The PDK used here is ASAP7 with modified .lib files: the timing, capacitance and power values were changed, while the .lef, .gds and wire RC files are unchanged. All results below are for the modified .lib, and differ from what the original PDK gives.

File: src/rtl/key_led_mode_ctrl.sv
// Push-key / LED board controller: synchronizes and debounces four active-low keys,
// round-robin arbitrates their press events into commands, and sequences four LED display modes.
module key_led_mode_ctrl #(
  parameter int DEB_CYCLES  = 1_000_000,
  parameter int TICK_CYCLES = 12_500_000,
  parameter int CW          = 24
) (
  input  logic       clk,
  input  logic       rst,
  input  logic [3:0] key,
  output logic [3:0] led,
  output logic [1:0] mode,
  output logic       running,
  output logic [3:0] grant
);

  typedef enum logic [1:0] {
    COUNT_UP = 2'd0,
    COUNT_DN = 2'd1,
    SHIFT    = 2'd2,
    BLINK    = 2'd3
  } mode_e;

  localparam logic [CW-1:0] DEB_MAX  = CW'(DEB_CYCLES - 1);
  localparam logic [CW-1:0] TICK_MAX = CW'(TICK_CYCLES - 1);

  function automatic logic [3:0] init_led(input mode_e m);
    case (m)
      COUNT_DN: init_led = 4'b1111;
      SHIFT:    init_led = 4'b0001;
      default:  init_led = 4'b0000;
    endcase
  endfunction

  function automatic logic [3:0] adv_led(input mode_e m, input logic [3:0] l);
    case (m)
      COUNT_UP: adv_led = l + 4'd1;
      COUNT_DN: adv_led = l - 4'd1;
      SHIFT:    adv_led = {l[2:0], l[3]};
      default:  adv_led = ~l;
    endcase
  endfunction

  logic [3:0]    sync1_q, sync1_d, sync2_q, sync2_d;
  logic [3:0]    deb_q, deb_d;
  logic [CW-1:0] deb_cnt_q [4];
  logic [CW-1:0] deb_cnt_d [4];
  logic [3:0]    press;
  logic [3:0]    pending_q, pending_d;
  logic [1:0]    ptr_q, ptr_d;
  logic [3:0]    grant_q, grant_d;
  logic [1:0]    idx;
  logic          found;
  logic [CW-1:0] tick_cnt_q, tick_cnt_d;
  logic          tick, cnt_clr;
  logic [3:0]    led_q, led_d;
  mode_e         mode_q, mode_d, next_mode;
  logic          running_q, running_d;

  // Input path: two-flop synchronizer, then a per-key stability counter.
  always_comb begin
    sync1_d = key;
    sync2_d = sync1_q;
    for (int i = 0; i < 4; i++) begin
      deb_d[i]     = deb_q[i];
      deb_cnt_d[i] = '0;
      if (sync2_q[i] != deb_q[i]) begin
        if (deb_cnt_q[i] == DEB_MAX) deb_d[i] = sync2_q[i];
        else                         deb_cnt_d[i] = deb_cnt_q[i] + CW'(1);
      end
    end
    press = deb_q & ~deb_d;
  end

  // Round-robin search from ptr; a press landing on the granted key keeps it pending.
  always_comb begin
    grant_d = '0;
    ptr_d   = ptr_q;
    found   = 1'b0;
    idx     = ptr_q;
    for (int k = 0; k < 4; k++) begin
      idx = ptr_q + 2'(k);
      if (!found && pending_q[idx]) begin
        grant_d[idx] = 1'b1;
        ptr_d        = idx + 2'd1;
        found        = 1'b1;
      end
    end
    pending_d = (pending_q & ~grant_d) | press;
  end

  // Display: the registered grant is the command; it pre-empts a coincident tick.
  always_comb begin
    tick      = running_q && (tick_cnt_q == TICK_MAX);
    next_mode = mode_e'(mode_q + 2'd1);
    led_d     = led_q;
    mode_d    = mode_q;
    running_d = running_q;
    cnt_clr   = 1'b0;
    if (grant_q[0]) begin
      mode_d  = next_mode;
      led_d   = init_led(next_mode);
      cnt_clr = 1'b1;
    end else if (grant_q[1]) begin
      running_d = ~running_q;
      cnt_clr   = 1'b1;
    end else if (grant_q[2]) begin
      if (!running_q) led_d = adv_led(mode_q, led_q);
    end else if (grant_q[3]) begin
      led_d   = init_led(mode_q);
      cnt_clr = 1'b1;
    end else if (tick) begin
      led_d = adv_led(mode_q, led_q);
    end
    if (!running_q || cnt_clr || tick) tick_cnt_d = '0;
    else                               tick_cnt_d = tick_cnt_q + CW'(1);
  end

  always_ff @(posedge clk or negedge rst) begin
    if (!rst) begin
      sync1_q    <= 4'b1111;
      sync2_q    <= 4'b1111;
      deb_q      <= 4'b1111;
      for (int i = 0; i < 4; i++) deb_cnt_q[i] <= '0;
      pending_q  <= '0;
      ptr_q      <= '0;
      grant_q    <= '0;
      tick_cnt_q <= '0;
      led_q      <= 4'b0000;
      mode_q     <= COUNT_UP;
      running_q  <= 1'b1;
    end else begin
      sync1_q    <= sync1_d;
      sync2_q    <= sync2_d;
      deb_q      <= deb_d;
      for (int i = 0; i < 4; i++) deb_cnt_q[i] <= deb_cnt_d[i];
      pending_q  <= pending_d;
      ptr_q      <= ptr_d;
      grant_q    <= grant_d;
      tick_cnt_q <= tick_cnt_d;
      led_q      <= led_d;
      mode_q     <= mode_d;
      running_q  <= running_d;
    end
  end

  assign led     = led_q;
  assign mode    = mode_q;
  assign running = running_q;
  assign grant   = grant_q;

endmodule

File: config.mk
export PLATFORM = asap7
export DESIGN_NAME = key_led_mode_ctrl
export DESIGN_NICKNAME = d
export VERILOG_FILES = /design/src/rtl/key_led_mode_ctrl.sv
export SDC_FILE = /design/constraint.sdc
export NUM_CORES = 1
export LEC_CHECK = 0
export CELL_PAD_IN_SITES_DETAIL_PLACEMENT = 2
export CELL_PAD_IN_SITES_GLOBAL_PLACEMENT = 2
export CORE_MARGIN = 1
export CORE_UTILIZATION = 46
export CORNER = WC
export CTS_BUF_LIST = BUFx4_ASAP7_75t_R BUFx8_ASAP7_75t_R
export DETAILED_ROUTE_END_ITERATION = 10
export DONT_BUFFER_PORTS = 1
export PLACE_DENSITY = 0.8
export SKIP_CTS_REPAIR_TIMING = 1
export SLEW_MARGIN = 20
export SYNTH_ARGS = -nofsm -noshare
export SYNTH_HDL_FRONTEND = slang
export SYNTH_SLANG_ARGS = --single-unit
export WC_NLDM_LIB_FILES = /design/modified/asap7sc7p5t_AO_RVT_SS_nldm_211120.lib /design/modified/asap7sc7p5t_INVBUF_RVT_SS_nldm_220122.lib /design/modified/asap7sc7p5t_OA_RVT_SS_nldm_211120.lib /design/modified/asap7sc7p5t_SIMPLE_RVT_SS_nldm_211120.lib /design/modified/asap7sc7p5t_SEQ_RVT_SS_nldm_220123.lib
File: constraint.sdc
# times in ps, capacitances in fF
create_clock -name clk -period 520 [get_ports clk]
set_input_delay 52 -clock clk [delete_from_list [all_inputs] [get_ports clk]]
set_output_delay 52 -clock clk [all_outputs]
set_load 3 [all_outputs]
File: asap7_excerpts/config.mk
# Some lines of asap7/config.mk
# The design's config.mk overrides what is set with ?=.
export DONT_USE_CELLS          = *x1p*_ASAP7* *xp*_ASAP7*
export DONT_USE_CELLS          += SDF* ICG*
export IO_PLACER_H             ?= M4
export IO_PLACER_V             ?= M5
export PLACE_DENSITY ?= 0.60
export MIN_ROUTING_LAYER       ?= M2
export MIN_CLK_ROUTING_LAYER   ?= M4
export MAX_ROUTING_LAYER       ?= M7
File: asap7_excerpts/tech.lef
# Some lines of asap7/lef/asap7_tech_1x_201209.lef
LAYER M2
  TYPE ROUTING ;
  DIRECTION HORIZONTAL ;
  WIDTH 0.018 ;
  PITCH 0.045 0.036 ;
END M2
LAYER M3
  TYPE ROUTING ;
  DIRECTION VERTICAL ;
  PITCH 0.036 ;
  WIDTH 0.018 ;
END M3
LAYER M4
  TYPE ROUTING ;
  DIRECTION HORIZONTAL ;
  PITCH 0.048 ;
  WIDTH 0.024 ;
END M4
LAYER M5
  TYPE ROUTING ;
  DIRECTION VERTICAL ;
  PITCH 0.048 ;
  WIDTH 0.024 ;
END M5
LAYER M6
  TYPE ROUTING ;
  DIRECTION HORIZONTAL ;
  PITCH 0.064 ;
  WIDTH 0.032 ;
END M6
LAYER M7
  TYPE ROUTING ;
  DIRECTION VERTICAL ;
  PITCH 0.064 ;
  WIDTH 0.032 ;
  TYPE ROUTING ;
  DIRECTION VERTICAL ;
END M7
# Some lines of asap7/lef/asap7sc7p5t_28_R_1x_220121a.lef
SITE asap7sc7p5t
  CLASS CORE ;
  SIZE 0.054 BY 0.270 ;
END asap7sc7p5t
File: asap7_excerpts/setRC.tcl
# Some lines of asap7/setRC.tcl
# kohm/um and fF/um, for estimates until the routed wires are extracted.
set_layer_rc -layer M2 -resistance 4.62311E-02 -capacitance 1.84542E-01
set_layer_rc -layer M3 -resistance 3.63251E-02 -capacitance 1.53955E-01
set_layer_rc -layer M4 -resistance 2.03083E-02 -capacitance 1.89434E-01
set_layer_rc -layer M5 -resistance 1.93005E-02 -capacitance 1.71593E-01
set_layer_rc -layer M6 -resistance 1.18619E-02 -capacitance 1.76146E-01
set_layer_rc -layer M7 -resistance 1.25311E-02 -capacitance 1.47030E-01
set_wire_rc -signal -resistance 3.23151E-02 -capacitance 1.73323E-01
set_wire_rc -clock -resistance 5.13971E-02 -capacitance 1.44549E-01
File: asap7_excerpts/modified/cells.lib
/* modified .lib: these are not the original PDK's values */
/* Excerpt of the modified library that the flow read. It holds, for a selection of cell families,
   the type with the most instances after synthesis (run 1). It also covers part of the worst setup
   path after layout (run 1). Delay tables are given for some arcs of that path, cut to the rows and
   columns near its slews and loads. Of an arc's conditions, only those that set its delay on the
   path are kept. The other tables are samples, cut to their first index points. All files have the
   units and conditions of the first. Everything else is left out. */
/* /design/modified/asap7sc7p5t_AO_RVT_SS_nldm_211120.lib (modified) */
library (asap7sc7p5t_AO_RVT_SS_nldm_211120) {
  delay_model : table_lookup;
  capacitive_load_unit (1,ff);
  leakage_power_unit : "1pW";
  time_unit : "1ps";
  voltage_unit : "1V";
  nom_voltage : 0.63;
  lu_table_template (delay_template_7x7_x1) {
    variable_1 : input_net_transition;
    variable_2 : total_output_net_capacitance;
  }
  cell (AO21x1_ASAP7_75t_R) {
    area : 0.08748;
    leakage_power () {
      value : 1436.01;
    }
    pin (Y) {
      direction : output;
      function : "(A1 * A2) + (B)";
      timing () {
        related_pin : "A1";
        timing_sense : positive_unate;
        timing_type : combinational;
        cell_rise (delay_template_7x7_x1) {
          index_1 ("5, 10, 20");
          index_2 ("0.72, 1.44, 2.88");
          values ( \
            "17.4166, 21.1227, 27.9509", \
            "18.3078, 22.0162, 28.8433", \
            "20.0317, 23.7158, 30.5452" \
          );
        }
      }
    }
    pin (A1) {
      direction : input;
      capacitance : 0.586537;
    }
    pin (A2) {
      direction : input;
      capacitance : 0.602207;
    }
    pin (B) {
      direction : input;
      capacitance : 0.603221;
    }
  }
}
/* /design/modified/asap7sc7p5t_INVBUF_RVT_SS_nldm_220122.lib (modified) */
library (asap7sc7p5t_INVBUF_RVT_SS_nldm_211120) {
  lu_table_template (delay_template_7x7_x1) {
    variable_1 : input_net_transition;
    variable_2 : total_output_net_capacitance;
  }
  cell (BUFx2_ASAP7_75t_R) {
    area : 0.0729;
    leakage_power () {
      value : 3017.44;
    }
    pin (Y) {
      direction : output;
      function : "A";
      timing () {
        related_pin : "A";
        timing_sense : positive_unate;
        timing_type : combinational;
        cell_rise (delay_template_7x7_x1) {
          index_1 ("5, 10, 20");
          index_2 ("1.44, 2.88");
          values ( \
            "16.3528, 19.9022", \
            "17.6238, 21.1892", \
            "20.031, 23.5642" \
          );
        }
      }
    }
    pin (A) {
      direction : input;
      capacitance : 0.552085;
    }
  }
  cell (INVx1_ASAP7_75t_R) {
    area : 0.04374;
    leakage_power () {
      value : 643.514;
    }
    pin (Y) {
      direction : output;
      function : "!A";
      timing () {
        related_pin : "A";
        timing_sense : negative_unate;
        timing_type : combinational;
        cell_rise (delay_template_7x7_x1) {
          index_1 ("5, 10, 20");
          index_2 ("0.72, 1.44, 2.88");
          values ( \
            "9.14115, 13.4534, 21.9684", \
            "10.7691, 15.1111, 23.6358", \
            "13.9932, 18.4265, 26.9704" \
          );
        }
      }
    }
    pin (A) {
      direction : input;
      capacitance : 0.74082;
    }
  }
}
/* /design/modified/asap7sc7p5t_OA_RVT_SS_nldm_211120.lib (modified) */
library (asap7sc7p5t_OA_RVT_SS_nldm_211120) {
  lu_table_template (delay_template_7x7_x1) {
    variable_1 : input_net_transition;
    variable_2 : total_output_net_capacitance;
  }
  cell (OA211x2_ASAP7_75t_R) {
    area : 0.11664;
    pin (Y) {
      direction : output;
      function : "(A1 * B * C) + (A2 * B * C)";
      timing () {
        related_pin : "B";
        timing_sense : positive_unate;
        timing_type : combinational;
        when : "(A1 * !A2 * C)";
        cell_rise (delay_template_7x7_x1) {
          index_1 ("20, 40, 80");
          index_2 ("1.44, 2.88, 5.76");
          values ( \
            "49.7657, 57.3241, 70.0022", \
            "55.7785, 63.3135, 75.9805", \
            "66.0492, 73.6866, 86.4764" \
          );
        }
      }
    }
    pin (A1) {
      direction : input;
      capacitance : 0.529446;
    }
    pin (A2) {
      direction : input;
      capacitance : 0.563242;
    }
    pin (B) {
      direction : input;
      capacitance : 0.426982;
    }
    pin (C) {
      direction : input;
      capacitance : 0.438933;
    }
  }
  cell (OAI21x1_ASAP7_75t_R) {
    area : 0.11664;
    leakage_power () {
      value : 2271.96;
    }
    pin (Y) {
      direction : output;
      function : "(!A1 * !A2) + (!B)";
      timing () {
        related_pin : "A1";
        timing_sense : negative_unate;
        timing_type : combinational;
        cell_rise (delay_template_7x7_x1) {
          index_1 ("80, 160");
          index_2 ("0.72, 1.44, 2.88");
          values ( \
            "36.9531, 45.2703, 59.672", \
            "47.5203, 58.6562, 77.5706" \
          );
        }
      }
    }
    pin (A1) {
      direction : input;
      capacitance : 1.20304;
    }
    pin (A2) {
      direction : input;
      capacitance : 1.02301;
    }
    pin (B) {
      direction : input;
      capacitance : 1.36605;
    }
  }
}
/* /design/modified/asap7sc7p5t_SIMPLE_RVT_SS_nldm_211120.lib (modified) */
library (asap7sc7p5t_SIMPLE_RVT_SS_nldm_211120) {
  lu_table_template (delay_template_7x7_x1) {
    variable_1 : input_net_transition;
    variable_2 : total_output_net_capacitance;
  }
  power_lut_template (power_template_7x7_x1) {
    variable_1 : input_transition_time;
    variable_2 : total_output_net_capacitance;
  }
  cell (AND3x1_ASAP7_75t_R) {
    area : 0.08748;
    leakage_power () {
      value : 1251.47;
    }
    pin (Y) {
      direction : output;
      function : "(A * B * C)";
      timing () {
        related_pin : "A";
        timing_sense : positive_unate;
        timing_type : combinational;
        cell_rise (delay_template_7x7_x1) {
          index_1 ("5, 10, 20");
          index_2 ("0.72, 1.44");
          values ( \
            "29.774, 35.1903", \
            "30.8978, 36.2822", \
            "33.474, 38.8742" \
          );
        }
      }
      internal_power () {
        related_pin : "C";
        rise_power (power_template_7x7_x1) {
          index_1 ("5, 10, 20");
          index_2 ("0.72, 1.44, 2.88");
          values ( \
            "0.0654245, 0.0678557, 0.0703555", \
            "0.0638632, 0.0662403, 0.0687377", \
            "0.0616882, 0.0639149, 0.0663586" \
          );
        }
      }
    }
    pin (A) {
      direction : input;
      capacitance : 0.592561;
    }
    pin (B) {
      direction : input;
      capacitance : 0.552024;
    }
    pin (C) {
      direction : input;
      capacitance : 0.55117;
    }
  }
  cell (FAx1_ASAP7_75t_R) {
    area : 0.20412;
    leakage_power () {
      value : 2615.4;
    }
    pin (CON) {
      direction : output;
      function : "(!A * !B) + (!A * !CI) + (!B * !CI)";
      timing () {
        related_pin : "A";
        timing_sense : negative_unate;
        timing_type : combinational;
        cell_rise (delay_template_7x7_x1) {
          index_1 ("5, 10, 20");
          index_2 ("0.72, 1.44, 2.88");
          values ( \
            "26.1217, 34.4783, 51.0511", \
            "27.6475, 36.0297, 52.6422", \
            "30.3428, 38.7547, 55.3516" \
          );
        }
      }
    }
    pin (SN) {
      direction : output;
      function : "(A * B * !CI) + (A * !B * CI) + (!A * B * CI) + (!A * !B * !CI)";
    }
    pin (A) {
      direction : input;
      capacitance : 1.61416;
    }
    pin (B) {
      direction : input;
      capacitance : 1.76618;
    }
    pin (CI) {
      direction : input;
      capacitance : 1.34026;
    }
  }
  cell (NAND2x1_ASAP7_75t_R) {
    area : 0.08748;
    leakage_power () {
      value : 938.308;
    }
    pin (Y) {
      direction : output;
      function : "(!A) + (!B)";
      timing () {
        related_pin : "A";
        timing_sense : negative_unate;
        timing_type : combinational;
        cell_rise (delay_template_7x7_x1) {
          index_1 ("5, 10, 20");
          index_2 ("0.72, 1.44");
          values ( \
            "16.002, 21.076", \
            "17.7597, 22.8772", \
            "21.5415, 26.628" \
          );
        }
      }
      internal_power () {
        related_pin : "B";
        rise_power (power_template_7x7_x1) {
          index_1 ("5, 10, 20");
          index_2 ("0.72, 1.44");
          values ( \
            "0.174962, 0.180435", \
            "0.167777, 0.174629", \
            "0.162197, 0.165893" \
          );
        }
      }
    }
    pin (A) {
      direction : input;
      capacitance : 1.00814;
    }
    pin (B) {
      direction : input;
      capacitance : 1.00764;
    }
  }
  cell (NOR2x1_ASAP7_75t_R) {
    area : 0.08748;
    leakage_power () {
      value : 1852.97;
    }
    pin (Y) {
      direction : output;
      function : "(!A * !B)";
      timing () {
        related_pin : "A";
        timing_sense : negative_unate;
        timing_type : combinational;
        cell_rise (delay_template_7x7_x1) {
          index_1 ("5, 10");
          index_2 ("0.72, 1.44, 2.88");
          values ( \
            "14.9208, 19.8964, 29.739", \
            "16.6672, 21.6797, 31.5628" \
          );
        }
      }
    }
    pin (A) {
      direction : input;
      capacitance : 0.968411;
    }
    pin (B) {
      direction : input;
      capacitance : 0.984324;
    }
  }
  cell (OR3x1_ASAP7_75t_R) {
    area : 0.08748;
    leakage_power () {
      value : 1874.71;
    }
    pin (Y) {
      direction : output;
      function : "(A) + (B) + (C)";
    }
    pin (A) {
      direction : input;
      capacitance : 0.494261;
    }
    pin (B) {
      direction : input;
      capacitance : 0.459813;
    }
    pin (C) {
      direction : input;
      capacitance : 0.460282;
    }
  }
  cell (OR5x1_ASAP7_75t_R) {
    area : 0.11664;
    pin (Y) {
      direction : output;
      function : "(A) + (B) + (C) + (D) + (E)";
      timing () {
        related_pin : "C";
        timing_sense : positive_unate;
        timing_type : combinational;
        cell_fall (delay_template_7x7_x1) {
          index_1 ("40, 80, 160");
          index_2 ("0.72, 1.44, 2.88, 5.76");
          values ( \
            "67.6322, 74.1519, 84.4371, 101.056", \
            "73.6123, 80.1767, 90.4439, 107.023", \
            "82.0749, 88.9322, 99.6912, 116.7" \
          );
        }
      }
    }
    pin (A) {
      direction : input;
      capacitance : 0.434752;
    }
    pin (B) {
      direction : input;
      capacitance : 0.391265;
    }
    pin (C) {
      direction : input;
      capacitance : 0.389875;
    }
    pin (D) {
      direction : input;
      capacitance : 0.391027;
    }
    pin (E) {
      direction : input;
      capacitance : 0.424503;
    }
  }
  cell (TIEHIx1_ASAP7_75t_R) {
    area : 0.04374;
    leakage_power () {
      value : 1.48965;
    }
    pin (H) {
      direction : output;
      function : "1";
    }
  }
  cell (XOR2x2_ASAP7_75t_R) {
    area : 0.16038;
    leakage_power () {
      value : 4608.14;
    }
    pin (Y) {
      direction : output;
      function : "(A * !B) + (!A * B)";
      timing () {
        related_pin : "A";
        timing_sense : positive_unate;
        timing_type : combinational;
        when : "!B";
        cell_rise (delay_template_7x7_x1) {
          index_1 ("5, 10, 20");
          index_2 ("1.44, 2.88");
          values ( \
            "28.185, 33.3946", \
            "29.4278, 34.6263", \
            "31.5687, 36.767" \
          );
        }
      }
    }
    pin (A) {
      direction : input;
      capacitance : 0.838782;
    }
    pin (B) {
      direction : input;
      capacitance : 0.892144;
    }
  }
}
/* /design/modified/asap7sc7p5t_SEQ_RVT_SS_nldm_220123.lib (modified) */
library (asap7sc7p5t_SEQ_RVT_SS_nldm_220123) {
  lu_table_template (delay_template_7x7) {
    variable_1 : input_net_transition;
    variable_2 : total_output_net_capacitance;
  }
  power_lut_template (passive_power_template_7x1) {
    variable_1 : input_transition_time;
  }
  cell (DFFASRHQNx1_ASAP7_75t_R) {
    area : 0.37908;
    leakage_power () {
      value : 3563.91;
    }
    pin (QN) {
      direction : output;
      function : "IQN";
      timing () {
        related_pin : "CLK";
        timing_sense : non_unate;
        timing_type : rising_edge;
        cell_fall (delay_template_7x7) {
          index_1 ("20, 40");
          index_2 ("1.44, 2.88, 5.76");
          values ( \
            "98.0866, 112.716, 133.877", \
            "105.198, 119.837, 140.984" \
          );
        }
      }
    }
    pin (CLK) {
      direction : input;
      capacitance : 0.559837;
      internal_power () {
        when : "(!D * !RESETN * !SETN * !QN)";
        rise_power (passive_power_template_7x1) {
          index_1 ("5, 10");
          values ( \
            "0.14222, 0.141166" \
          );
        }
      }
    }
    pin (D) {
      direction : input;
      capacitance : 0.680876;
    }
    pin (RESETN) {
      direction : input;
      capacitance : 0.908192;
    }
    pin (SETN) {
      direction : input;
      capacitance : 1.32407;
    }
    ff (IQN,IQNN) {
      clear : "!SETN";
      clocked_on : "CLK";
      next_state : "!D";
      preset : "!RESETN";
    }
  }
}
# results with the modified .lib
## Word level (Yosys, flattened, before mapping)

Index checks and enable logic that the tools add are counted.

| word-level totals | value |
|---|---|
| flip-flop bits (word level) | 149 |
| output and inout bits | 11 |
| word-level logic and storage cells | 138 |

| cells by class | value |
|---|---|
| add/sub/neg operators | 14 |
| magnitude comparators | 8 |
| equality and inequality tests | 15 |
| mux-type cells | 57 |
| bitwise operators | 11 |
| reduce and logical (&&, ||, !) cells | 19 |

Operator list:

| cell | number |
|---|---|
| $mux 24 | 9 |
| $add 24x1->24 const B | 5 |
| $eq 24x20->1 const B | 4 |
| $mux 4 | 10 |
| $eq 24x24->1 const B | 1 |
| $mux 1 | 23 |
| $or 4x4->4 | 4 |
| $pmux 4 s2 | 2 |
| $lt 2x3->1 const B | 4 |
| $not 4->4 | 3 |
| $pmux 4 s3 | 1 |
| $add 2x1->2 const B | 5 |
| $and 4x4->4 | 2 |
| $bmux 1 s2 | 4 |
| $demux 1 s2 | 4 |
| $ge 2x1->1 const B | 4 |
| $logic_and 1x1->1 | 8 |
| $mux 2 | 4 |
| $reduce_bool 4->1 | 2 |
| $add 2x2->2 const B | 2 |
| $add 4x1->4 const B | 1 |
| $eq 2x1->1 const B | 2 |
| $eq 2x2->1 const B | 2 |
| $logic_not 1->1 | 4 |
| 9 further kinds | 14 |

## Logic depth before layout (Yosys ltp)

Gate-level depths: netlist (run 1).

| logic depth | value |
|---|---|
| word-level depth | 15 |
| mapped depth | 8 |
| depth with buffers taken out | 8 |

## Worst setup path before layout (run 1)

OpenSTA, ideal clock, no wires.

| timing | value |
|---|---|
| path type | register to register |
| from | register deb_cnt_q[24] (netlist name) |
| to | register deb_cnt_q[41] (netlist name) |
| library setup time | 37.4 ps |
| arrival time | 442.0 ps |
| required time | 482.6 ps |
| slack | 40.5 ps |
| cell stages (with the launch flop) | 8 |
| buffers on the path | 2 |
| period minus slack after synthesis | 479.5 ps |
| path through | DFFASRHQNx1 -> OR5x1 -> BUFx3 -> OR4x1 -> OR5x1 -> BUFx3 -> OAI21x1 -> OA211x2 |

RTL lines:

| element | RTL line | text |
|---|---|---|
| start, declared | 46 | `logic [CW-1:0] deb_cnt_q [4];` |

## The excerpt's cells in the synthesized netlist (run 1)

Instances and area:

| cell | number | total area (sq um) |
|---|---|---|
| DFFASRHQNx1 | 149 | 56.483 |
| AND3x1 | 80 | 6.998 |
| NAND2x1 | 70 | 6.124 |
| OR3x1 | 51 | 4.461 |
| INVx1 | 48 | 2.100 |
| OAI21x1 | 43 | 5.016 |
| BUFx2 | 25 | 1.822 |
| XOR2x2 | 20 | 3.208 |
| OA211x2 | 20 | 2.333 |
| OR5x1 | 15 | 1.750 |
| AO21x1 | 13 | 1.137 |
| NOR2x1 | 11 | 0.962 |
| FAx1 | 1 | 0.204 |
| TIEHIx1 | 1 | 0.044 |
| other types (16) | 162 | 17.292 |
| all cells | 709 | 109.933 |

## Slew, load and delay along the final worst setup path (run 1)

With extracted wires. A load is pins plus wire; the timer also models wire resistance, so a delay can differ from the table's value at that load.

| start of the path | value |
|---|---|
| path type | register to register |
| clock arrival at the launching flip-flop | 76.3 ps |

Arc by arc:

| cell | pins | edge in and out | input wire delay (ps) | input transition (ps) | output load (fF) | arc delay (ps) |
|---|---|---|---|---|---|---|
| DFFASRHQNx1 | CLK -> QN | rise -> fall | 0.0 | 20.5 | 2.59 | 109.9 |
| OR5x1 | C -> Y | fall -> fall | 0.2 | 59.2 | 1.45 | 77.1 |
| OR4x1 | B -> Y | fall -> fall | 0.2 | 31.6 | 4.10 | 75.4 |
| OR4x1 | D -> Y | fall -> fall | 0.3 | 53.9 | 10.63 | 111.7 |
| OAI21x1 | A1 -> Y | fall -> rise | 2.0 | 117.5 | 0.57 | 39.9 |
| OA211x2 | B -> Y | rise -> rise | 0.1 | 49.2 | 0.86 | 55.1 |

| at the end point | value |
|---|---|
| arrival time | 548.1 ps |
| required time | 565.8 ps |
| slack | 17.7 ps |

# results with the modified .lib
==> results of run 1 <==
-- layout make-up --
cell class                 count  area (sq um)
sequential                   149          56.5
timing repair buffer          52          4.27
clock buffer                  22          3.63
multi-input combinational    481          49.0
tie                          149          6.52
tap                          112          3.27
fill                        1502           107
inverter                      48          2.10
clock inverter                10         0.889
-- cells in the final DEF (no fill, tap or decap), types with 26 or more instances in the layout --
cell type	netlist	layout
OAI21x1	43	43
OR4x1	26	26
OR3x1	51	51
AND3x1	80	80
AND2x2	29	29
TIEHIx1	1	149
OR2x2	35	35
DFFASRHQNx1	149	149
BUFx2	25	49
INVx1	48	48
NAND2x1	70	70
-- through the flow --
| step | hold slack, ps | total power (W) | std cells | area (sq um) |
|---|---|---|---|---|
| 3_3_place_gp | 27.2 | 0.000125 | 969 | 120 |
| 5_1_grt | 10.0 | 0.000354 | 1023 | 126 |
| 3_5_place_dp | 27.7 | 0.000125 | 969 | 120 |
| 4_1_cts | -56.8 | 0.000335 | 1001 | 124 |
| 6_report | 17.0 | 0.000341 | 1023 | 126 |
| 2_1_floorplan | 7.87 | 0.000123 | 857 | 116 |
-- cell families (layout without fill, tap and decap cells) --
family,Yosys count,after routing,synth area share
AOI/OAI and AO/OA,108,108,0.116
xor gates and xnor gates,29,29,0.0423
adders and majority gates,1,1,0.00186
buffers and inverters,78,132,0.0402
DFF,149,149,0.514
other,1,149,0.000398
and+or+nand+nor,343,343,0.286
-- layer usage --
layer	part of all wire	global-route usage	vias to the layer above
M2	0.39	0.201	4367
M7	0	0	-
M5	0.011	0.0169	0
M1	-	-	2723
M6	0	0	0
M4	0.050	0.0209	22
M3	0.55	0.193	227
-- path summary, 6_finish.rpt --
path	startpoint	to	cells after the start
min reg2reg	sync1_q[2]	sync2_q[2]	1
max reg2reg	deb_cnt_q[26]	deb_cnt_q[44]	5
max	deb_cnt_q[26]	deb_cnt_q[44]	5
max in group asynchronous	rst	sync1_q[3]	5
min	key[3]	sync1_q[3]	4
min in group asynchronous	rst	tick_cnt_q[21]	4
-- sequential cells by signal, indices dropped and copies added (netlist names) --
register    cells
deb_cnt_q      96
tick_cnt_q     24
deb_q           4
grant           4
led             4
pending_q       4
sync1_q         4
sync2_q         4
mode            2
ptr_q           2
running         1
-- power breakdown --
part           leakage, nW  internal [W]  switching, W   total, W
logic                 1060    0.00000601     0.0000209  0.0000279
clock network          121     0.0000865      0.000121   0.000208
registers              245      0.000102    0.00000214   0.000105
total                 1430      0.000195      0.000144   0.000341
-- synth_stat cells (4+ instances only) --
library cell | instances | area (sq um)
AND2x2 | 29 | 2.54
AND3x1 | 80 | 7.00
AND4x1 | 18 | 1.84
AND5x1 | 6 | 0.700
AO21x1 | 13 | 1.14
AO221x1 | 5 | 0.729
BUFx2 | 25 | 1.82
BUFx3 | 4 | 0.350
DFFASRHQNx1 | 149 | 56.5
INVx1 | 48 | 2.10
NAND2x1 | 70 | 6.12
NOR2x1 | 11 | 0.962
OA211x2 | 20 | 2.33
OA21x2 | 16 | 1.63
OA31x2 | 4 | 0.875
OAI21x1 | 43 | 5.02
OR2x2 | 35 | 3.06
OR3x1 | 51 | 4.46
OR4x1 | 26 | 2.65
OR5x1 | 15 | 1.75
XNOR2x2 | 9 | 1.44
XOR2x2 | 20 | 3.21
-- worst max-delay path, stage by stage, from the launching register on --
cell and delay [ps]:
DFFASRHQNx1 110, OR5x1 77, OR4x1 75, OR4x1 112, OAI21x1 40, OA211x2 55
==> flow_metrics.py, run 1 <==
metrics = {
    "outcome": {
        "status": "finished, final reports clean",
    },
    "detailed_routing": {
        "dr_wl_m3_microns": 1210,
        "ant_nets": 0,
        "drt_iter0_drc": 178,
        "vias": 7339,
        "wl_m2_microns": 860,
        "drtPass1Iterations": 3,
        "via_per_inst": 7.17,
        "wl_per_cell_microns": 2.15,
        "wl_m4_microns": 110,
        "drc": 0,
        "drt-total-wl_microns": 2200,
    },
    "die": {
        "die-area_sq_um": 305,
        "die_w_microns": 17.5,
        "initial_core_util": 0.472,
        "pin_count": 17,
        "coreArea_sq_um": 233,
        "die_h_microns": 17.5,
        "fp-row-count": 56,
    },
    "timing": {
        "skew_ps": 7.50,
        "relSlewSlack": 0.346,
        "rsz0062_at_grt": "false",
        "slew_violations": 0,
        "timing.setup.tns_ps": 0,
        "fmax_mhz": 1990,
        "finalSetupViolations": 0,
        "worstMarginPinSlew_ps": 209,
        "fin_crit_ps": 502,
        "hold_viol_final": 0,
        "fin_ws_ps": 17.7,
        "fin_crit_sh": 0.966,
    },
    "grt": {
        "grt_max_degree": 150,
        "grt_pass1_wl_microns": 3600,
        "grt_usage": 0.0889,
        "grt_pass1_vias": 7211,
        "grt_overflow_total": 0,
    },
    "worst_setup_path": {
        "endpoint_kind": "register",
        "path_class": "reg2reg",
        "cp.required_ps": 566,
        "start_kind": "register",
        "r2r_slack_ps": 18,
        "arrival_ps": 548,
        "crit_path_max_fanout": 11,
    },
    "yosys": {
        "yosysUniqueCellTypes": 30,
        "ys.flop_type": "DFFASRHQNx1",
        "avgSynthCellArea_sq_um": 0.155,
        "yosysWarnings": 1,
        "synthCells": 709,
        "syn-cell-area_sq_um": 110,
        "yosys_register_bits": 149,
        "synth-seq-area-share": 0.514,
        "ys_async_sr_fraction": 1.00,
    },
    "clock_network": {
        "cts.path.max_buffers": 2,
        "cts_tree": "built",
        "clk_pin_slew_ps": 21,
        "cts_buffers": 17,
        "cts_htree_levels": 4,
        "cts_sinks": 149,
        "cts_root_buf": "BUFx4",
        "clk_latency_ps": 78,
    },
    "layout": {
        "final_util": 0.542,
        "antenna_cells": 0,
        "nets": 905,
        "post_route_cells_drive_above_1_share": 0.238,
        "synthToLayoutAreaGrowth_pct": 14.7,
    },
    "placed_design": {
        "routabilityCongestion": 0.539,
        "portBuffers": 0,
        "hpwl_microns": 1500,
        "place_ws_ps": 20.3,
    },
    "pwr": {
        "leakagePower_nw": 1430,
        "max-vdd-ir-drop_mv": 1.49,
        "powerDensity_nw_per_um2": 2700,
    },
    "hold_path": {
        "holdCritPathClass": "in2reg",
    },
    "job": {
        "max_cap_violations": 0,
    },
}
Power figures use the tool's default switching activity.
==> inputs of run 2 (changes only) <==
--- a/config.mk
+++ b/config.mk
@@ -5,6 +5,7 @@
 export SDC_FILE = /design/constraint.sdc
 export NUM_CORES = 1
 export LEC_CHECK = 0
+export BUFFER_PORTS_ARGS = -buffer_cell BUFx4_ASAP7_75t_R
 export CELL_PAD_IN_SITES_DETAIL_PLACEMENT = 2
 export CELL_PAD_IN_SITES_GLOBAL_PLACEMENT = 2
 export CORE_MARGIN = 1
@@ -12,8 +13,7 @@
 export CORNER = WC
 export CTS_BUF_LIST = BUFx4_ASAP7_75t_R BUFx8_ASAP7_75t_R
 export DETAILED_ROUTE_END_ITERATION = 10
-export DONT_BUFFER_PORTS = 1
-export PLACE_DENSITY = 0.8
+export PLACE_DENSITY = 0.91
 export SKIP_CTS_REPAIR_TIMING = 1
 export SLEW_MARGIN = 20
 export SYNTH_ARGS = -nofsm -noshare
# results with the modified .lib
==> run 2 against run 1 <==
Net effect: the run now ends with negative hold slack unresolved; global-route usage rose by 0.38 points; final cell count fell by 0.20%; clock skew fell by 1.1 ps; via count rose by 1.8%; register-to-register slack improved by 2 ps; non-clock buffer count fell by 2; worst setup slack improved by 1.9 ps; power fell by 0.73%; first-iteration DRC count rose by 25%.
==> flow_metrics.py, run 2 (synthesis results as in run 1) <==
metrics = {
    "layout": {
        "final_cell_mix": "DFFASRHQNx1, TIEHIx1, AND3x1, NAND2x1, OR3x1",
        "nets": 903,
        "multiInputGateArea_sq_um": 49.0,
        "largest_reg_flops": 96,
        "post_route_cells_drive_above_1_share": 0.237,
        "nFillCells": 1476,
        "register_area_sq_um": 56.5,
        "synthToLayoutAreaGrowth_pct": 14.8,
        "reg_top3": "deb_cnt_q x96, tick_cnt_q x24",
        "top_register": "deb_cnt_q",
        "final_cells": 1021,
        "antenna_cells": 0,
    },
    "detailed_routing": {
        "drt-total-wl_microns": 2260,
        "via_per_inst": 7.32,
        "drtPass1Iterations": 4,
        "drt_iter0_drc": 222,
        "drc": 0,
        "ant_nets": 0,
        "wl_per_cell_microns": 2.22,
        "vias": 7469,
    },
    "die": {
        "initial_core_util": 0.472,
        "fp-row-count": 56,
        "coreArea_sq_um": 233,
        "die_h_microns": 17.5,
        "die-area_sq_um": 305,
        "pin_count": 17,
        "die_w_microns": 17.5,
    },
    "grt": {
        "global_route.usage.m2": 0.207,
        "grt_pass1_wl_microns": 3730,
        "grt_max_degree": 78,
        "grt_util_m3": 0.207,
        "grt_overflow_total": 0,
        "grt_use_m4": 0.0201,
        "grt_usage": 0.0926,
        "grt_pass1_vias": 7291,
        "busiest_layer": "M2",
    },
    "timing": {
        "fin_ws_ps": 19.6,
        "fmax_mhz": 2000,
        "finalSetupViolations": 0,
        "timing.setup.tns_ps": 0,
        "fin_hold_ws_ps": -4.44,
        "skew_ps": 6.37,
        "fin_crit_sh": 0.962,
        "slew_violations": 0,
        "worstMarginPinSlew_ps": 299,
        "relSlewSlack": 0.0664,
        "rsz0062_at_grt": "false",
        "hold_viol_final": 4,
        "fin_crit_ps": 500,
    },
    "clock_network": {
        "clk_latency_ps": 78,
        "cts_buffers": 17,
        "cts.path.max_buffers": 2,
        "cts_sinks": 149,
        "clk_pin_slew_ps": 21,
        "cts_tree": "built",
        "cts_htree_levels": 4,
        "cts_root_buf": "BUFx4",
    },
    "placed_design": {
        "routabilityCongestion": 0.548,
        "place_ws_ps": 27.9,
        "portBuffers": 16,
        "hpwl_microns": 1540,
        "dpl.cell_count": 980,
    },
    "worst_setup_path": {
        "endpoint_kind": "register",
        "timing.rr.end": "tick_cnt_q[22]",
        "r2r_slack_ps": 20,
        "r2r_start": "tick_cnt_q[2]",
        "crit_path_max_fanout": 11,
        "cp.required_ps": 560,
        "reg2regPathDepth": 5,
        "path_class": "reg2reg",
        "arrival_ps": 541,
        "start_kind": "register",
    },
    "pwr": {
        "powerDensity_nw_per_um2": 2680,
        "pwr-share-seq": 0.310,
        "leakagePower_nw": 1440,
        "p_clk_frac": 0.610,
        "sw_frac_of_total": 0.450,
        "power_switching_w": 0.000152,
        "combPwrFrac": 0.080,
        "max-vdd-ir-drop_mv": 1.97,
        "finalPower_w": 0.000338,
        "p_int_w": 0.000185,
    },
    "outcome": {
        "violations": "negative hold slack",
        "status": "finished with violations",
    },
    "job": {
        "max_cap_violations": 0,
    },
    "hold_path": {
        "holdCritPathClass": "in2async",
    },
}
## run 2: cell count changes in the layout (fill, tap and decap cells not counted), moves of 2 or more
| cell | previous run | this run |
|---|---|---|
| BUFx2 | 49 | 32 |
| BUFx4 | 3 | 18 |
| BUFx8 | 20 | 16 |
| CKINVDCx5p33 | 0 | 2 |
| INVx5 | 2 | 4 |
## run 2: worst max path at each step
stage	slack, ps	end	from	cells past startpoint
6_report	20	tick_cnt_q[22]	tick_cnt_q[2]	5
5_1_grt	4	deb_cnt_q[44]	deb_cnt_q[26]	5
4_1_cts	22	deb_cnt_q[44]	deb_cnt_q[26]	5
3_5_place_dp	28	deb_cnt_q[44]	deb_cnt_q[26]	5
3_3_place_gp	37	deb_cnt_q[44]	deb_cnt_q[26]	5
2_1_floorplan	41	deb_cnt_q[41]	deb_cnt_q[24]	7
## run 2: area by class of cell
class                      instances  area share
clock buffer                      19      0.0246
tap                              112      0.0259
multi-input combinational        481       0.388
inverter                          48      0.0166
timing repair buffer              50      0.0329
tie                              149      0.0516
sequential                       149       0.447
clock inverter                    13      0.0129
## run 2: per-layer routing
metal / share of wire / wire, microns
M7: 0 / 0
M6: 0 / 0
M5: 0.011 / 25
M4: 0.053 / 119
M3: 0.56 / 1260
M2: 0.38 / 853
## run 2: per-stage QoR
| step | util | hold WS [ps] | cell area [sq um] |
|---|---|---|---|
| floorplan | - | 7.87 | 116 |
| detailed placement | 0.519 | 58.0 | 121 |
| CTS | 0.540 | -28.1 | 126 |
| global placement | 0.519 | 58.0 | 121 |
| global route | 0.543 | 2.04 | 126 |
| finish | 0.543 | -4.44 | 126 |
## run 2: power by group through the flow
stage	combinational [W]	sequential, W	clock [W]
3_3_place_gp	0.0000251	0.000107	0
3_5_place_dp	0.0000256	0.000107	0
4_1_cts	0.0000258	0.000105	0.000209
6_report	0.0000271	0.000105	0.000206
5_1_grt	0.0000288	0.000105	0.000217
2_1_floorplan	0.0000155	0.000107	0
## run 2: worst max-delay path, cell delays in order, from the launching register on
cell and delay, ps:
DFFASRHQNx1 112, OR5x1 94, OR3x1 85, OR3x1 85, OAI21x1 33, OA211x2 53
==> inputs of run 3 (changes only) <==
--- a/config.mk
+++ b/config.mk
@@ -9,11 +9,11 @@
 export CELL_PAD_IN_SITES_DETAIL_PLACEMENT = 2
 export CELL_PAD_IN_SITES_GLOBAL_PLACEMENT = 2
 export CORE_MARGIN = 1
-export CORE_UTILIZATION = 46
+export CORE_UTILIZATION = 40
 export CORNER = WC
 export CTS_BUF_LIST = BUFx4_ASAP7_75t_R BUFx8_ASAP7_75t_R
 export DETAILED_ROUTE_END_ITERATION = 10
-export PLACE_DENSITY = 0.91
+export PLACE_DENSITY = 0.8
 export SKIP_CTS_REPAIR_TIMING = 1
 export SLEW_MARGIN = 20
 export SYNTH_ARGS = -nofsm -noshare
# results with the modified .lib
==> run 3 against run 2 <==
Net effect: the run now ends clean; power is 3.2% higher; clock power grew 5%; flip-flop and latch count did not move; first-iteration DRC count shrank 20%; non-clock buffer count rose by 12; clock-buffer cell count is 2 higher; combinational power grew 6%; largest cell class unchanged; highest routed layer unchanged.
==> flow_metrics.py, run 3 (synthesis results as in run 1) <==
metrics = {
    "outcome": {
        "status": "finished, final reports clean",
    },
    "die": {
        "initial_core_util": 0.404,
        "coreArea_sq_um": 272,
        "die-area_sq_um": 345,
        "die_w_microns": 18.6,
        "pin_count": 17,
        "die_h_microns": 18.6,
        "fp-row-count": 61,
    },
    "timing": {
        "finalSetupViolations": 0,
        "timing.setup.tns_ps": 0,
        "fin_crit_sh": 0.960,
        "rsz0062_at_grt": "false",
        "relSlewSlack": 0.489,
        "hold_viol_final": 0,
        "fin_ws_ps": 20.9,
        "skew_ps": 6.51,
        "fin_hold_ws_ps": 5.13,
        "slew_violations": 0,
        "fin_crit_ps": 499,
        "worstMarginPinSlew_ps": 163,
        "fmax_mhz": 2000,
    },
    "layout": {
        "top_register": "deb_cnt_q",
        "post_route_cells_drive_above_1_share": 0.248,
        "final_cell_mix": "DFFASRHQNx1, TIEHIx1, AND3x1, NAND2x1, OR3x1",
        "nets": 915,
        "largest_reg_flops": 96,
        "reg_top3": "deb_cnt_q x96, tick_cnt_q x24",
        "synthToLayoutAreaGrowth_pct": 16.4,
        "final_cells": 1043,
        "antenna_cells": 0,
    },
    "pwr": {
        "pwr-share-seq": 0.299,
        "power_switching_w": 0.000152,
        "p_clk_frac": 0.619,
        "sw_frac_of_total": 0.437,
        "powerDensity_nw_per_um2": 2730,
        "max-vdd-ir-drop_mv": 1.63,
        "p_int_w": 0.000195,
        "leakagePower_nw": 1500,
        "combPwrFrac": 0.082,
    },
    "detailed_routing": {
        "ant_nets": 0,
        "wl_per_cell_microns": 2.07,
        "vias": 7272,
        "drtPass1Iterations": 4,
        "drc": 0,
        "via_per_inst": 6.97,
        "drt-total-wl_microns": 2160,
        "drt_iter0_drc": 177,
    },
    "placed_design": {
        "place_ws_ps": 21.9,
        "portBuffers": 16,
        "dpl.cell_count": 997,
        "hpwl_microns": 1520,
        "routabilityCongestion": 0.530,
    },
    "grt": {
        "grt_util_m3": 0.172,
        "grt_overflow_total": 0,
        "grt_pass1_vias": 7302,
        "global_route.usage.m2": 0.174,
        "grt_pass1_wl_microns": 3560,
        "grt_max_degree": 76,
        "busiest_layer": "M2",
        "grt_usage": 0.0780,
        "grt_use_m4": 0.0174,
    },
    "hold_path": {
        "hold-path-endpoint": "sync1_q[3]",
        "hold_path_depth": 3,
        "worstHoldStart": "key[3]",
        "holdCritPathClass": "in2reg",
    },
    "clock_network": {
        "cts_htree_levels": 4,
        "cts_tree": "built",
        "clk_latency_ps": 79,
        "clk_pin_slew_ps": 24,
        "cts.path.max_buffers": 2,
        "cts_sinks": 149,
        "cts_root_buf": "BUFx4",
        "cts_buffers": 17,
    },
    "worst_setup_path": {
        "cpMaxStageDelayCell": "DFFASRHQNx1",
        "start_kind": "register",
        "path_cells": "OR5x1 -> OR3x1 -> OR3x1 -> OAI21x1 -> OA211x2",
        "cp_num_buf_inv": 0,
        "r2r_start": "tick_cnt_q[2]",
        "arrival_ps": 542,
        "reg2regPathDepth": 5,
        "endpoint_kind": "register",
        "cp.required_ps": 563,
        "crit_path_max_fanout": 11,
        "path_class": "reg2reg",
        "timing.rr.end": "tick_cnt_q[22]",
        "critical_path.max_stage_delay_ps": 113,
        "cp_top_family": "simple AND/OR/NAND/NOR gates",
        "crit_path_frequent_cell": "OR3x1",
        "r2r_slack_ps": 21,
    },
    "job": {
        "max_cap_violations": 0,
    },
}
[run 3: power groups by stage]
| stage | sequential [W] | combinational (W) | clock, W |
|---|---|---|---|
| 2_1_floorplan | 0.000107 | 0.0000155 | 0 |
| 3_3_place_gp | 0.000106 | 0.0000260 | 0 |
| 3_5_place_dp | 0.000107 | 0.0000266 | 0 |
| 4_1_cts | 0.000104 | 0.0000266 | 0.000219 |
| 5_1_grt | 0.000105 | 0.0000307 | 0.000227 |
| 6_report | 0.000104 | 0.0000288 | 0.000216 |
[run 3: metrics by stage]
step,util,cell area [sq um],total power [W]
2_1_floorplan,-,116,0.000123
3_3_place_gp,0.447,122,0.000133
3_5_place_dp,0.447,122,0.000133
4_1_cts,0.465,127,0.000350
5_1_grt,0.470,128,0.000362
6_report,0.470,128,0.000349
[run 3: how the worst max path moves through the flow]
stage,start,to,slack (ps),cells after the start
floorplan,deb_cnt_q[24],deb_cnt_q[41],41,7
global placement,deb_cnt_q[26],deb_cnt_q[44],33,5
detailed placement,deb_cnt_q[26],deb_cnt_q[44],22,5
CTS,deb_cnt_q[26],deb_cnt_q[44],16,5
global route,tick_cnt_q[2],tick_cnt_q[22],9,5
finish,tick_cnt_q[2],tick_cnt_q[22],21,5
[run 3: final cells by class]
type	instances	area (sq um)
tie cells	149	6.52
repair buffers	62	5.44
well taps	122	3.56
clock buffers	21	3.53
flip-flops and latches	149	56.5
inverters	48	2.10
fillers	1644	144
clock inverters	11	1.34
multi-input cells	481	49.0
[run 3: worst register-to-register path: cells and delay by family (launching register included)]
kind,cells,stage delay (ps)
compound gates,2,81
simple gates,3,271
flops,1,113
[run 3: per-layer routing]
metal	part of all wire	routed length, microns
M3	0.54	1180
M4	0.047	102
M5	0.012	25
M6	0	0
M7	0	0
M2	0.40	857
